`src/rtl/param_bit_counter.sv`:
```
// Up/down counter with a programmable modulus. At the range ends it either wraps
// (and pulses Carry/Borrow) or saturates (and sets sticky Overflow/Underflow).
module param_bit_counter #(
  parameter int              WIDTH    = 8,
  parameter longint unsigned MODULUS  = (64'd1 << WIDTH),
  parameter int              SATURATE = 0
) (
  input  logic             clk,
  input  logic             reset,
  input  logic             ClearCounter,
  input  logic             LoadCounter,
  input  logic [WIDTH-1:0] LoadValue,
  input  logic             IncCounter,
  input  logic             DecCounter,
  output logic [WIDTH-1:0] Count,
  output logic             Carry,
  output logic             Borrow,
  output logic             Overflow,
  output logic             Underflow,
  output logic             AtMax,
  output logic             AtZero
);

  // The modulus is kept at 64 bits so WIDTH=32 with MODULUS=2**32 is representable.
  localparam logic [63:0]      MOD64   = MODULUS;
  localparam logic [63:0]      MAX64   = MOD64 - 64'd1;
  localparam logic [WIDTH-1:0] MAX_VAL = MAX64[WIDTH-1:0];
  localparam bit               SAT_EN  = (SATURATE != 0);

  logic [WIDTH-1:0] count_q, count_d;
  logic             carry_q, carry_d;
  logic             borrow_q, borrow_d;
  logic             overflow_q, overflow_d;
  logic             underflow_q, underflow_d;

  logic load_in_range;
  logic do_inc;
  logic do_dec;

  assign load_in_range = ({{(64-WIDTH){1'b0}}, LoadValue} < MOD64);
  assign do_inc        = IncCounter && !DecCounter;
  assign do_dec        = DecCounter && !IncCounter;

  always_comb begin
    count_d     = count_q;
    carry_d     = 1'b0;
    borrow_d    = 1'b0;
    overflow_d  = overflow_q;
    underflow_d = underflow_q;

    if (ClearCounter) begin
      count_d     = '0;
      overflow_d  = 1'b0;
      underflow_d = 1'b0;
    end else if (LoadCounter) begin
      count_d = load_in_range ? LoadValue : MAX_VAL;
    end else if (do_inc) begin
      if (count_q != MAX_VAL) begin
        count_d = count_q + WIDTH'(1);
      end else if (SAT_EN) begin
        overflow_d = 1'b1;
      end else begin
        count_d = '0;
        carry_d = 1'b1;
      end
    end else if (do_dec) begin
      if (count_q != '0) begin
        count_d = count_q - WIDTH'(1);
      end else if (SAT_EN) begin
        underflow_d = 1'b1;
      end else begin
        count_d  = MAX_VAL;
        borrow_d = 1'b1;
      end
    end
  end

  always_ff @(posedge clk) begin
    if (reset) begin
      count_q     <= '0;
      carry_q     <= 1'b0;
      borrow_q    <= 1'b0;
      overflow_q  <= 1'b0;
      underflow_q <= 1'b0;
    end else begin
      count_q     <= count_d;
      carry_q     <= carry_d;
      borrow_q    <= borrow_d;
      overflow_q  <= overflow_d;
      underflow_q <= underflow_d;
    end
  end

  assign Count     = count_q;
  assign Carry     = carry_q;
  assign Borrow    = borrow_q;
  assign Overflow  = overflow_q;
  assign Underflow = underflow_q;
  assign AtMax     = (count_q == MAX_VAL);
  assign AtZero    = (count_q == '0);

endmodule
```
`config.mk`:
```
export PLATFORM = ihp-sg13g2
export DESIGN_NAME = param_bit_counter
export DESIGN_NICKNAME = d
export VERILOG_FILES = /design/src/rtl/param_bit_counter.sv
export SDC_FILE = /design/constraint.sdc
export NUM_CORES = 1
export LEC_CHECK = 0
export BUFFER_PORTS_ARGS = -buffer_cell sg13g2_buf_2
export CELL_PAD_IN_SITES_DETAIL_PLACEMENT = 1
export CELL_PAD_IN_SITES_GLOBAL_PLACEMENT = 1
export CORE_AREA = 18 18 81 84
export CTS_BUF_LIST = sg13g2_buf_16
export DETAILED_ROUTE_END_ITERATION = 8
export DIE_AREA = 0 0 99 102
export PLACE_DENSITY_LB_ADDON = 0.1
export SETUP_SLACK_MARGIN = 0.2
export SLEW_MARGIN = 20
export SYNTH_ARGS = -nofsm -noshare
export SYNTH_HDL_FRONTEND = slang
export SYNTH_SLANG_ARGS = --single-unit
```
`constraint.sdc`:
```
create_clock -name clk -period 3.15 [get_ports clk]
set_clock_uncertainty 0.1 [all_clocks]
set_input_delay 0.4725 -clock clk [delete_from_list [all_inputs] [get_ports clk]]
set_output_delay 0.4725 -clock clk [all_outputs]
set_load 0.03 [all_outputs]
```
---- After elaboration in Yosys (flattened, before gate mapping) ----
Cells that the tools add are included.
operators by class
  bitwise operators ....................... 2
  add/sub/neg operators ................... 2
  equal/unequal tests ..................... 2
  multiplexer cells ....................... 7
  reduce and logical (&&, ||, !) cells .... 10
operators with widths
  operator                                           number
  2-to-1 mux 8 bit                                   5
  adder 8 x 1 -> 8 bit (second input constant)       1
  equality test 8 bit (second input constant)        1
  logical NOT 8 bit                                  1
  != test 8 bit (second input constant)              1
  nonzero test 8 bit                                 1
  subtractor 8 x 1 -> 8 bit (second input constant)  1
  OR reduction 5 bit                                 1
  OR reduction 4 bit                                 1
  nonzero test 3 bit                                 1
  logical AND 1 bit                                  2
  logical NOT 1 bit                                  2
  2-to-1 mux 1 bit                                   2
  inverter 1 bit                                     2
  OR reduction 2 bit                                 1
storage, ports and cells
  word-level logic and storage cells ...... 26
  register bits ........................... 10
  input port bits ......................... 14
  output and inout bits ................... 14

---- Depth between registers and ports, before layout ----
Gate-level depths: netlist of the first run.
  depth after elaboration ................. 5
  depth in mapped cells ................... 6
  gate-level depth less buffers ........... 5

---- Worst setup path after synthesis of the first run ----
Ideal clock, no wire load.
  kind .................................... reg2out
  from .................................... reg count_q[3], in the netlist Count[3]
  to ...................................... out AtZero
  path buffers ............................ 1
  path slack .............................. 1797 ps
  data required time ...................... 2577 ps
  stages on the path, launching flop included .. 5
  arrival time ............................ 780 ps
  path through ............................ dfrbpq_1 > buf_8 > nor4_2 > nand2_1 > nor2_1
between the ends
  longest elaborated chain between the ends .. 1
RTL lines
  what                    line  text
  start, declared         30    logic [WIDTH-1:0] count_q, count_d;
  start signal, assigned  86    count_q <= count_d;
  logical NOT 8 bit       100   assign AtZero = (count_q == '0);
  end, declared           21    output logic AtZero
Every way passes these cells.

---- Worst setup path after layout of the first run ----
  from .................................... reg count_q[3], in the netlist Count[3]
  to ...................................... out AtMax
between the ends
  longest elaborated chain between the ends .. 1
RTL lines
  what                 line  text
  equality test 8 bit  99    assign AtMax = (count_q == MAX_VAL);
  end, declared        20    output logic AtMax,
Every way passes these cells.

==> results.md, run 1 <==
* Status: complete, no violations
* Slew headroom at 93.51%
* DR top layer: Metal4
* Synth unique cells at 29
* Leak at 140.9 nW
* Power Density at 244.9 mW/mm²
* Antenna diodes at 0
* Crit path cell chain: buf_1 > and4_1 > and3_1 > buf_2
* Placed Area at 0.001564 mm²
* Vias at 659
* Syn-to-layout area delta at 31.79%
* Crit-path max cell delay at 0.20 ns
* Synth Register Bits at 10
* Clock tree buffer depth at 2
* # hold bufs at CTS at 0
* Fin Setup TNS at 0 ns
* Clock slew at reported path FFs at 0.02 ns
* GR Overflow Total at 0
* First-pass GRT wire length at 4723 µm
* Antenna violations before repair at 0
* Worst EP arrival at 0.94 ns
* Share of cells above drive strength 1 at 25.81%
* Fmax at 662.1 MHz
* FF+latch area at 489.9 µm²
* Critical path peak fanout at 8
* DRT iter0 DRCs at 25
* Crit share post-route at 47.94%
* Nets@finish at 140
* Setup Buffers After CTS at 0
* Critical path class: reg2out
* PortBufs at 25
* Final ANT Viol Nets at 0
* Pin count of the biggest net entering global routing at 9
* Num rows at 17
* CP Capture Type: output port
* Starting Density at 32.17%
* Vias in the first global route at 739
* Post-synthesis instance area at 0.001290 mm²
* Post-CTS sizing at 0
* DR WL Metal4 at 21 µm
* Max-fanout violation count at 0
* Die Width at 99 µm
* Final Max Slew Viols at 0
* Num ports at 28
* Required time of the critical path at 2.58 ns
* TritonCTS Buffers at 3
* VDD IR max at 4551 µV
* N_taps at 0
* CTS tree: done
* # DRC at 0
* Seq/Total Area, Yosys at 37.98%
* CTS H-tree depth at 1
* Worst-Margin Slew at 0.1627 ns
* Fin crit period at 1.510 ns
* Final setup vio count at 0
* Routed WL at 2883 µm
* Via/cell ratio at 5.315
* Area occupied by multi-input gates at 718.5 µm²
* Most frequent cells in the layout: 25 x buf_2, 10 x dfrbpq_1, 10 x tiehi
* Root Driver: buf_16
* Worst-Skew Late Latency at 0.12 ns
* GRT Total Usage at 4.339%
* Post-route design area at 0.001700 mm²
* Metal2 wire length at 1602 µm
* Metal3 Wirelength at 1259 µm
* CORE AREA at 0.004010 mm²
* Unrepaired setup endpoints after global routing: false
* Clock sinks at 10
* Mapped Cells at 87
* DIE AREA at 0.01010 mm²
* Mean post-synth cell area at 14.83 µm²
* Drt pass-1 iters at 3
* Max_cap viols at 0
* Slowest CP cell: dfrbpq_1
* Fin. Hold Viols at 0
* Post-detail-place hpwl at 2446 µm
* Routed len/inst at 23.25 µm
* Ys Warns at 1
* Most common cell after layout, fill and taps aside: buf_2
* Worst min path class: reg2reg
* GP Congestion at 0.4749
* Critical path launch point type: flip-flop
* DIE HEIGHT at 102 µm
* Fillers at 300
==> flip-flops by register name (all words and copies together) (netlist names) <==
register and count:
Borrow 1, Carry 1, Count 8
==> power breakdown <==
part,switching [mW],total (mW),internal [mW]
Sequential,0.00415,0.183,0.179
Combinational,0.0317,0.0537,0.0220
Clock,0.0414,0.180,0.138
Total,0.0772,0.416,0.339
==> final cells by class <==
type,instances,share of cell area [%]
Multi-Input combinational cell,68,42.26
Sequential cell,10,28.82
Timing Repair Buffer,30,15.47
Clock buffer,3,8.004
Tie cell,12,5.123
Inverter,1,0.3202
==> synthesized netlist by cell type <==
library cell,number,area [µm²]
dfrbpq_1,10,489.9
a21oi_1,8,72.58
nand2_1,8,58.06
nand3_1,8,72.58
nor2_1,5,36.29
xnor2_1,5,72.58
and2_1,4,36.29
buf_1,4,29.03
o21ai_1,4,36.29
a22oi_1,3,32.55
and3_1,3,38.10
and4_1,3,43.55
nand4_1,3,32.66
mux2_1,2,36.29
nand2b_1,2,18.14
or4_1,2,29.03
buf_2,1,9.072
buf_8,1,23.59
inv_1,1,5.443
nor2_2,1,10.89
nor2b_1,1,9.072
nor2b_2,1,12.70
nor3_1,1,9.072
nor3_2,1,16.33
nor4_2,1,21.77
or2_1,1,9.072
tiehi,1,7.258
tielo,1,7.258
xor2_1,1,14.52
==> cell families (layout without fill, tap and decap cells) <==
group,after synthesis,in the layout,synth area share [%]
buffers and inverters,7,34,5.204
XOR/XNOR,6,6,6.752
AO/OA/AOI/OAI,15,15,10.96
other,2,12,1.125
multiplexers,2,2,2.813
flip-flops,10,10,37.98
AND/OR/NAND/NOR,45,45,35.16
==> through the flow <==
| step | hold slack (ns) | worst slack [ns] | power, mW | util (%) | cells |
|---|---|---|---|---|---|
| final | 0.2460 | 1.640 | 0.4164 | 42.40 | 124 |
| after global routing | 0.2830 | 1.561 | 0.4342 | 42.40 | 124 |
| after CTS | 0.2592 | 1.616 | 0.4215 | 42.40 | 124 |
| after detailed placement | 0.2527 | 1.733 | 0.2379 | 39.00 | 121 |
| after global placement | 0.2554 | 1.742 | 0.2376 | 39.00 | 121 |
| after floorplan | 0.3272 | 1.797 | 0.2210 | - | 97 |
==> critical path, delay by kind of cell, from the launching register on <==
kind,cells,cell delay [ns]
and+or+nand+nor,2,0.33
buffers and inverters,2,0.29
DFF,1,0.20
==> final timing paths <==
check | cells past startpoint | slack, ns | startpoint | endpoint
min reg2reg | 2 | 0.25 | Count[4] | Count[4]
min | 2 | 0.25 | Count[4] | Count[4]
max | 4 | 1.64 | Count[3] | AtMax
max reg2reg | 6 | 2.02 | Count[3] | Count[7]
==> per-layer routing <==
layer   GRT usage [%]  vias up
Metal1              -      379
Metal4              0        0
Metal2          11.24      278
Metal5              0        -
Metal3          6.577        2
Power figures use the tool's default switching activity.
==> run 2, diff against run 1 <==
Clock period 3.15 ns to 1.35 ns, I/O delays scaled along.
==> run 2 against run 1 <==
Effect of this change: global-route usage about the same; via count increased by 8.5%; first-iteration DRC count increased by 16%; total power increased by 140%; sequential cell count unchanged; register-to-register slack got worse by 1.8 ns; combinational power increased to 2.7 times the previous value; largest cell class unchanged; largest power group unchanged.
==> results.md, run 2 (synthesis results as in run 1) <==
* Worst-Margin Slew at 0.1993 ns (+0.03659 ns)
* Drt pass-1 iters at 4 (+1)
* Syn-to-layout area delta at 37.98%
* Post-route design area at 0.001780 mm² (+4.7%)
* # hold bufs at CTS at 0 (unchanged)
* Fin. Hold Viols at 0 (unchanged)
* DIE HEIGHT at 102 µm (unchanged)
* Worst EP arrival at 0.82 ns (-0.12 ns)
* Status: complete, no violations
* Worst-Skew Late Latency at 0.12 ns (about the same)
* Vias in the first global route at 730 (-1.2%)
* Final ANT Viol Nets at 0 (unchanged)
* Vias at 715 (+8.5%)
* Placed Area at 0.001575 mm² (+0.70%)
* First-pass GRT wire length at 4680 µm (-0.91%)
* Critical path launch point: Count[0]
* Crit share post-route at 82.87%
* VDD IR max at 3786 µV (-17%)
* Post-detail-place hpwl at 2436 µm (-0.40%)
* TritonCTS Buffers at 3 (unchanged)
* R2R setup slack at 0.25 ns (-1.77 ns)
* Leak at 136.0 nW (-3.4%)
* Most common cell after layout, fill and taps aside: buf_2
* CTS H-tree depth at 1 (unchanged)
* Overall power at 0.9976 mW (+140%)
* Fin Setup TNS at 0 ns (unchanged)
* # DRC at 0 (unchanged)
* Via/cell ratio at 5.458 (+2.7%)
* Root Driver: buf_16
* Worst hold slack at 0.1584 ns (-0.08756 ns)
* GR Overflow Total at 0 (unchanged)
* CORE AREA at 0.004010 mm² (unchanged)
* Num ports at 28 (unchanged)
* DRT iter0 DRCs at 29 (+16%)
* CP Capture Type: output port
* Max FFs per register at 8 (unchanged)
* Non-Filler Instances at 131 (+5.6%)
* DIE AREA at 0.01010 mm² (unchanged)
* Clock tree buffer depth at 2 (unchanged)
* R2R Path Start: Count[0]
* Antenna violations before repair at 0 (unchanged)
* Fmax at 893.9 MHz
* Fin crit period at 1.119 ns
* Clock slew at reported path FFs at 0.02 ns (about the same)
* Clock sinks at 10 (unchanged)
* PortBufs at 25 (unchanged)
* Share of cells above drive strength 1 at 30.53% (+4.7 points)
* Max-fanout violation count at 0 (unchanged)
* Critical path peak fanout at 6 (-2)
* Pin count of the biggest net entering global routing at 9 (unchanged)
* Power Density at 560.5 mW/mm² (+130%)
* Slew headroom at 92.05% (-1.5 points)
* GRT Total Usage at 4.318% (-0.021 points)
* Starting Density at 32.17% (unchanged)
* Most frequent cells in the layout: 24 x buf_2, 12 x buf_1, 10 x tiehi
* DP Cell Count at 122 (+0.83%)
* Reg2Reg Depth at 6 (unchanged)
* Num rows at 17 (unchanged)
* CTS tree: done
* R2R Path End: Borrow
* Final Max Slew Viols at 0 (unchanged)
* Routed WL at 3077 µm (+6.7%)
* Worst min path class: in2reg
* N_taps at 0 (unchanged)
* Worst Setup EP: AtZero
* Unrepaired setup endpoints after global routing: true
* GP Congestion at 0.4754 (+0.11%)
* Nets@finish at 147 (+5.0%)
* Die Width at 99 µm (unchanged)
* Final setup vio count at 0 (unchanged)
* Required time of the critical path at 1.05 ns (-1.53 ns)
* Antenna diodes at 0 (unchanged)
* Routed len/inst at 23.49 µm (+1.0%)
* Critical path launch point type: flip-flop
* Critical path class: reg2out
* Max_cap viols at 0 (unchanged)
-- run 2: per-stage QoR --
stage	util [%]	worst slack [ns]
floorplan	-	0.2009
global route	44.39	0.1595
CTS	42.71	0.2027
global placement	39.28	0.2172
finish	44.39	0.2313
detailed placement	39.28	0.2006
-- run 2: worst min path at each step --
stage | startpoint | to | depth (start not counted) | slack (ns)
floorplan | LoadValue[1] | Count[1] | 2 | 0.21
global placement | LoadValue[1] | Count[1] | 3 | 0.28
detailed placement | LoadValue[1] | Count[1] | 3 | 0.28
CTS | LoadValue[1] | Count[1] | 3 | 0.16
global route | LoadValue[1] | Count[1] | 3 | 0.17
finish | LoadValue[1] | Count[1] | 3 | 0.16
-- run 2: routing by layer --
| metal | GRT usage (%) | up-vias | routed length [µm] |
|---|---|---|---|
| Metal3 | 6.615 | 13 | 1291 |
| Metal5 | 0 | - | 0 |
| Metal1 | - | 390 | - |
| Metal4 | 0 | 0 | 36 |
| Metal2 | 11.10 | 312 | 1749 |
-- run 2: what timing repair did --
action                     CTS  global route
resized for setup            2             7
setup buffers                0             6
pin swaps                    1             5
setup endpoints to repair    2             5
-- run 2: layout make-up --
class                           count  area (µm²)
Inverter                            1       5.443
Sequential cell                    10       500.8
Tie cell                           12       87.09
Fill cell                         302        2230
Multi-Input combinational cell     68       722.1
Timing Repair Buffer               37       328.4
Clock buffer                        3       136.1
-- run 2: where the power goes --
part           switching, mW  total, mW  internal (mW)
Combinational         0.0811      0.146         0.0651
Sequential           0.00985      0.429          0.420
Clock                 0.0988      0.422          0.323
Total                  0.190      0.998          0.808
-- run 2: critical path: stages, from the launching register on --
cell and delay [ns]:
dfrbpq_2 0.20, nor3_2 0.19, nand2_1 0.11, nor2_2 0.10
buf_8 0.10
==> run 3, diff against run 2 <==
Clock period 1.35 ns to 1 ns, I/O delays scaled along.
==> run 3 against run 2 <==
Effect of this change: the flow now finishes with violations (negative setup slack); non-clock buffer count grew 21; sequential power grew 35%; count of clock-buffer cells in the layout is the same; worst setup slack worse by 0.28 ns; hold slack got worse by 0.051 ns; via count increased by 9.0%; global-route usage up 0.54 points; register-to-register slack lost 0.28 ns; clock power is 36% higher; first-iteration DRC count decreased by 28%; critical path depth did not move; sequential share of layout area shrank 5.4 points.
==> results.md, run 3 (synthesis results as in run 1) <==
* Die Width at 99 µm (unchanged)
* GR Overflow Total at 0 (unchanged)
* Clock slew at reported path FFs at 0.02 ns (about the same)
* VDD IR max at 2465 µV (-35%)
* Routed len/inst at 22.21 µm (-5.4%)
* CP Capture Type: output port
* # hold bufs at CTS at 0 (unchanged)
* Worst EP arrival at 0.80 ns (-0.02 ns)
* Most frequent cells in the layout: 24 x buf_1, 19 x buf_2, 10 x tiehi, 8 x nand3_1
* Root Driver: buf_16
* Vias at 779 (+9.0%)
* Sequential share of power at 40.7% (-2.4 points)
* Antenna diodes at 0 (unchanged)
* Worst-Margin Slew at 0.1810 ns (-0.01831 ns)
* Critical path launch point type: flip-flop
* N_taps at 0 (unchanged)
* Unrepaired setup endpoints after global routing: true
* Critical path class: reg2out
* Max_cap viols at 0 (unchanged)
* R2R Path End: Count[7]
* Pin count of the biggest net entering global routing at 8 (-1)
* FF+latch area at 502.6 µm² (+0.36%)
* R2R setup slack at -0.03 ns (-0.28 ns)
* Internal power at 1.147 mW (+42%)
* DIE AREA at 0.01010 mm² (unchanged)
* GRT Total Usage at 4.860% (+0.54 points)
* Num ports at 28 (unchanged)
* Clock tree buffer depth at 2 (unchanged)
* Drt pass-1 iters at 4 (unchanged)
* Slowest CP cell: dfrbpq_2
* GP Congestion at 0.4801 (+0.99%)
* Via/cell ratio at 5.092 (-6.7%)
* HP Start: LoadValue[2]
* Fillers at 282 (-6.6%)
* Critical path launch point: Count[0]
* Syn-to-layout area delta at 71.59%
* Slew headroom at 92.78% (+0.73 points)
* Leak at 116.7 nW (-14%)
* PortBufs at 25 (unchanged)
* Clock share of power at 40.5% (-1.8 points)
* TritonCTS Buffers at 3 (unchanged)
* Max FFs per register at 8 (unchanged)
* Final Max Slew Viols at 0 (unchanged)
* Total net switching power at 0.2725 mW (+44%)
* Fin crit period at 1.049 ns
* Reg2Reg Depth at 6 (unchanged)
* Max-fanout violation count at 0 (unchanged)
* Fmax at 952.9 MHz
* Worst Hold Depth at 3 (unchanged)
* Placed Area at 0.001715 mm² (+8.9%)
* Starting Density at 32.17% (unchanged)
* CTS tree: done
* # DRC at 0 (unchanged)
* Required time of the critical path at 0.75 ns (-0.30 ns)
* Status: complete, but fails checks
* Crit path cell chain: and3_2 > buf_1 > and3_2 > buf_8
* Crit-path max cell delay at 0.19 ns (about the same)
* DRT iter0 DRCs at 21 (-28%)
* DIE HEIGHT at 102 µm (unchanged)
* Post-route setup slack at -0.04941 ns (-0.2807 ns)
* Power Density at 641.5 mW/mm² (+14%)
* Routed WL at 3398 µm (+10%)
* Nets@finish at 168 (+14%)
* Hold EP: Count[2]
* Vias in the first global route at 825 (+13%)
* R2R Path Start: Count[2]
* Post-detail-place hpwl at 2589 µm (+6.3%)
* Critical path peak fanout at 5 (-1)
* Num rows at 17 (unchanged)
* Post-route design area at 0.002214 mm² (+24%)
* Fin. Hold Viols at 0 (unchanged)
* Fin Setup TNS at -0.1530 ns (-0.1530 ns)
* Crit share post-route at 104.9%
* Area occupied by multi-input gates at 756.6 µm² (+4.8%)
* Critical path's most frequent cell: and3_2
* Final ANT Viol Nets at 0 (unchanged)
* Comb pwr share at 18.8% (+4.1 points)
* CORE AREA at 0.004010 mm² (unchanged)
* Most common cell after layout, fill and taps aside: buf_1
* Worst min path class: in2reg
* CTS H-tree depth at 1 (unchanged)
* Violated checks: negative setup slack
* Share of cells above drive strength 1 at 38.56% (+8.0 points)
* Antenna violations before repair at 0 (unchanged)
* Pre-CTS WS at -0.06864 ns (-0.2692 ns)
* Sw Ratio at 19.19% (+0.18 points)
* First-pass GRT wire length at 5306 µm (+13%)
* Clock sinks at 10 (unchanged)
* Worst-Skew Late Latency at 0.12 ns (about the same)
* Final setup vio count at 7 (+7)
## run 3: through the flow
stage / utilization, % / power, mW / std cells / hold slack, ns
after CTS: 52.90 / 1.411 / 149 / 0.1059
after detailed placement: 42.76 / 0.7729 / 138 / 0.2347
after global placement: 42.76 / 0.7700 / 138 / 0.2335
after floorplan: - / 0.7048 / 97 / 0.1612
after global routing: 55.20 / 1.482 / 153 / 0.1156
final: 55.20 / 1.420 / 153 / 0.1078
## run 3: layout make-up
class / count / share of cell area (%)
inverters: 1 / 0.2459
multi-input cells: 68 / 34.18
repair buffers: 58 / 32.54
tie cells: 12 / 3.934
flip-flops and latches: 10 / 22.70
clock buffers: 3 / 6.148
clock inverters: 1 / 0.2459
## run 3: metal layers
layer | vias to the layer above | wire [µm] | global-route usage, %
Metal1 | 439 | - | -
Metal2 | 325 | 1913 | 12.83
Metal3 | 15 | 1355 | 7.172
Metal4 | 0 | 130 | 0
Metal5 | - | 0 | 0
## run 3: timing repair
action / CTS / global route
pin swaps: 10 / 9
setup endpoints to repair: 18 / 18
gates resized for setup: 25 / 10
setup buffers: 7 / 4
gates cloned: 0 / 0
## run 3: worst max-delay path, delay by kind of cell, from the launching register on
| kind | cells | cell delay [ns] |
|---|---|---|
| buf+inv | 2 | 0.16 |
| simple gates | 2 | 0.32 |
| flops | 1 | 0.19 |
## run 3: power groups by stage
stage | registers, mW | clock network, mW | logic (mW)
floorplan | 0.598 | 0 | 0.107
global placement | 0.581 | 0 | 0.189
detailed placement | 0.581 | 0 | 0.192
CTS | 0.577 | 0.584 | 0.250
global route | 0.580 | 0.610 | 0.292
finish | 0.578 | 0.575 | 0.266
## run 3: worst max path at each step
| stage | endpoint | slack (ns) | cells past startpoint |
|---|---|---|---|
| after global routing | AtMax | -0.11 | 4 |
| final | AtMax | -0.05 | 4 |
| after detailed placement | Count[3] | -0.07 | 7 |
| after CTS | AtMax | -0.04 | 4 |
| after floorplan | Carry | -0.04 | 4 |
| after global placement | Count[3] | -0.05 | 7 |
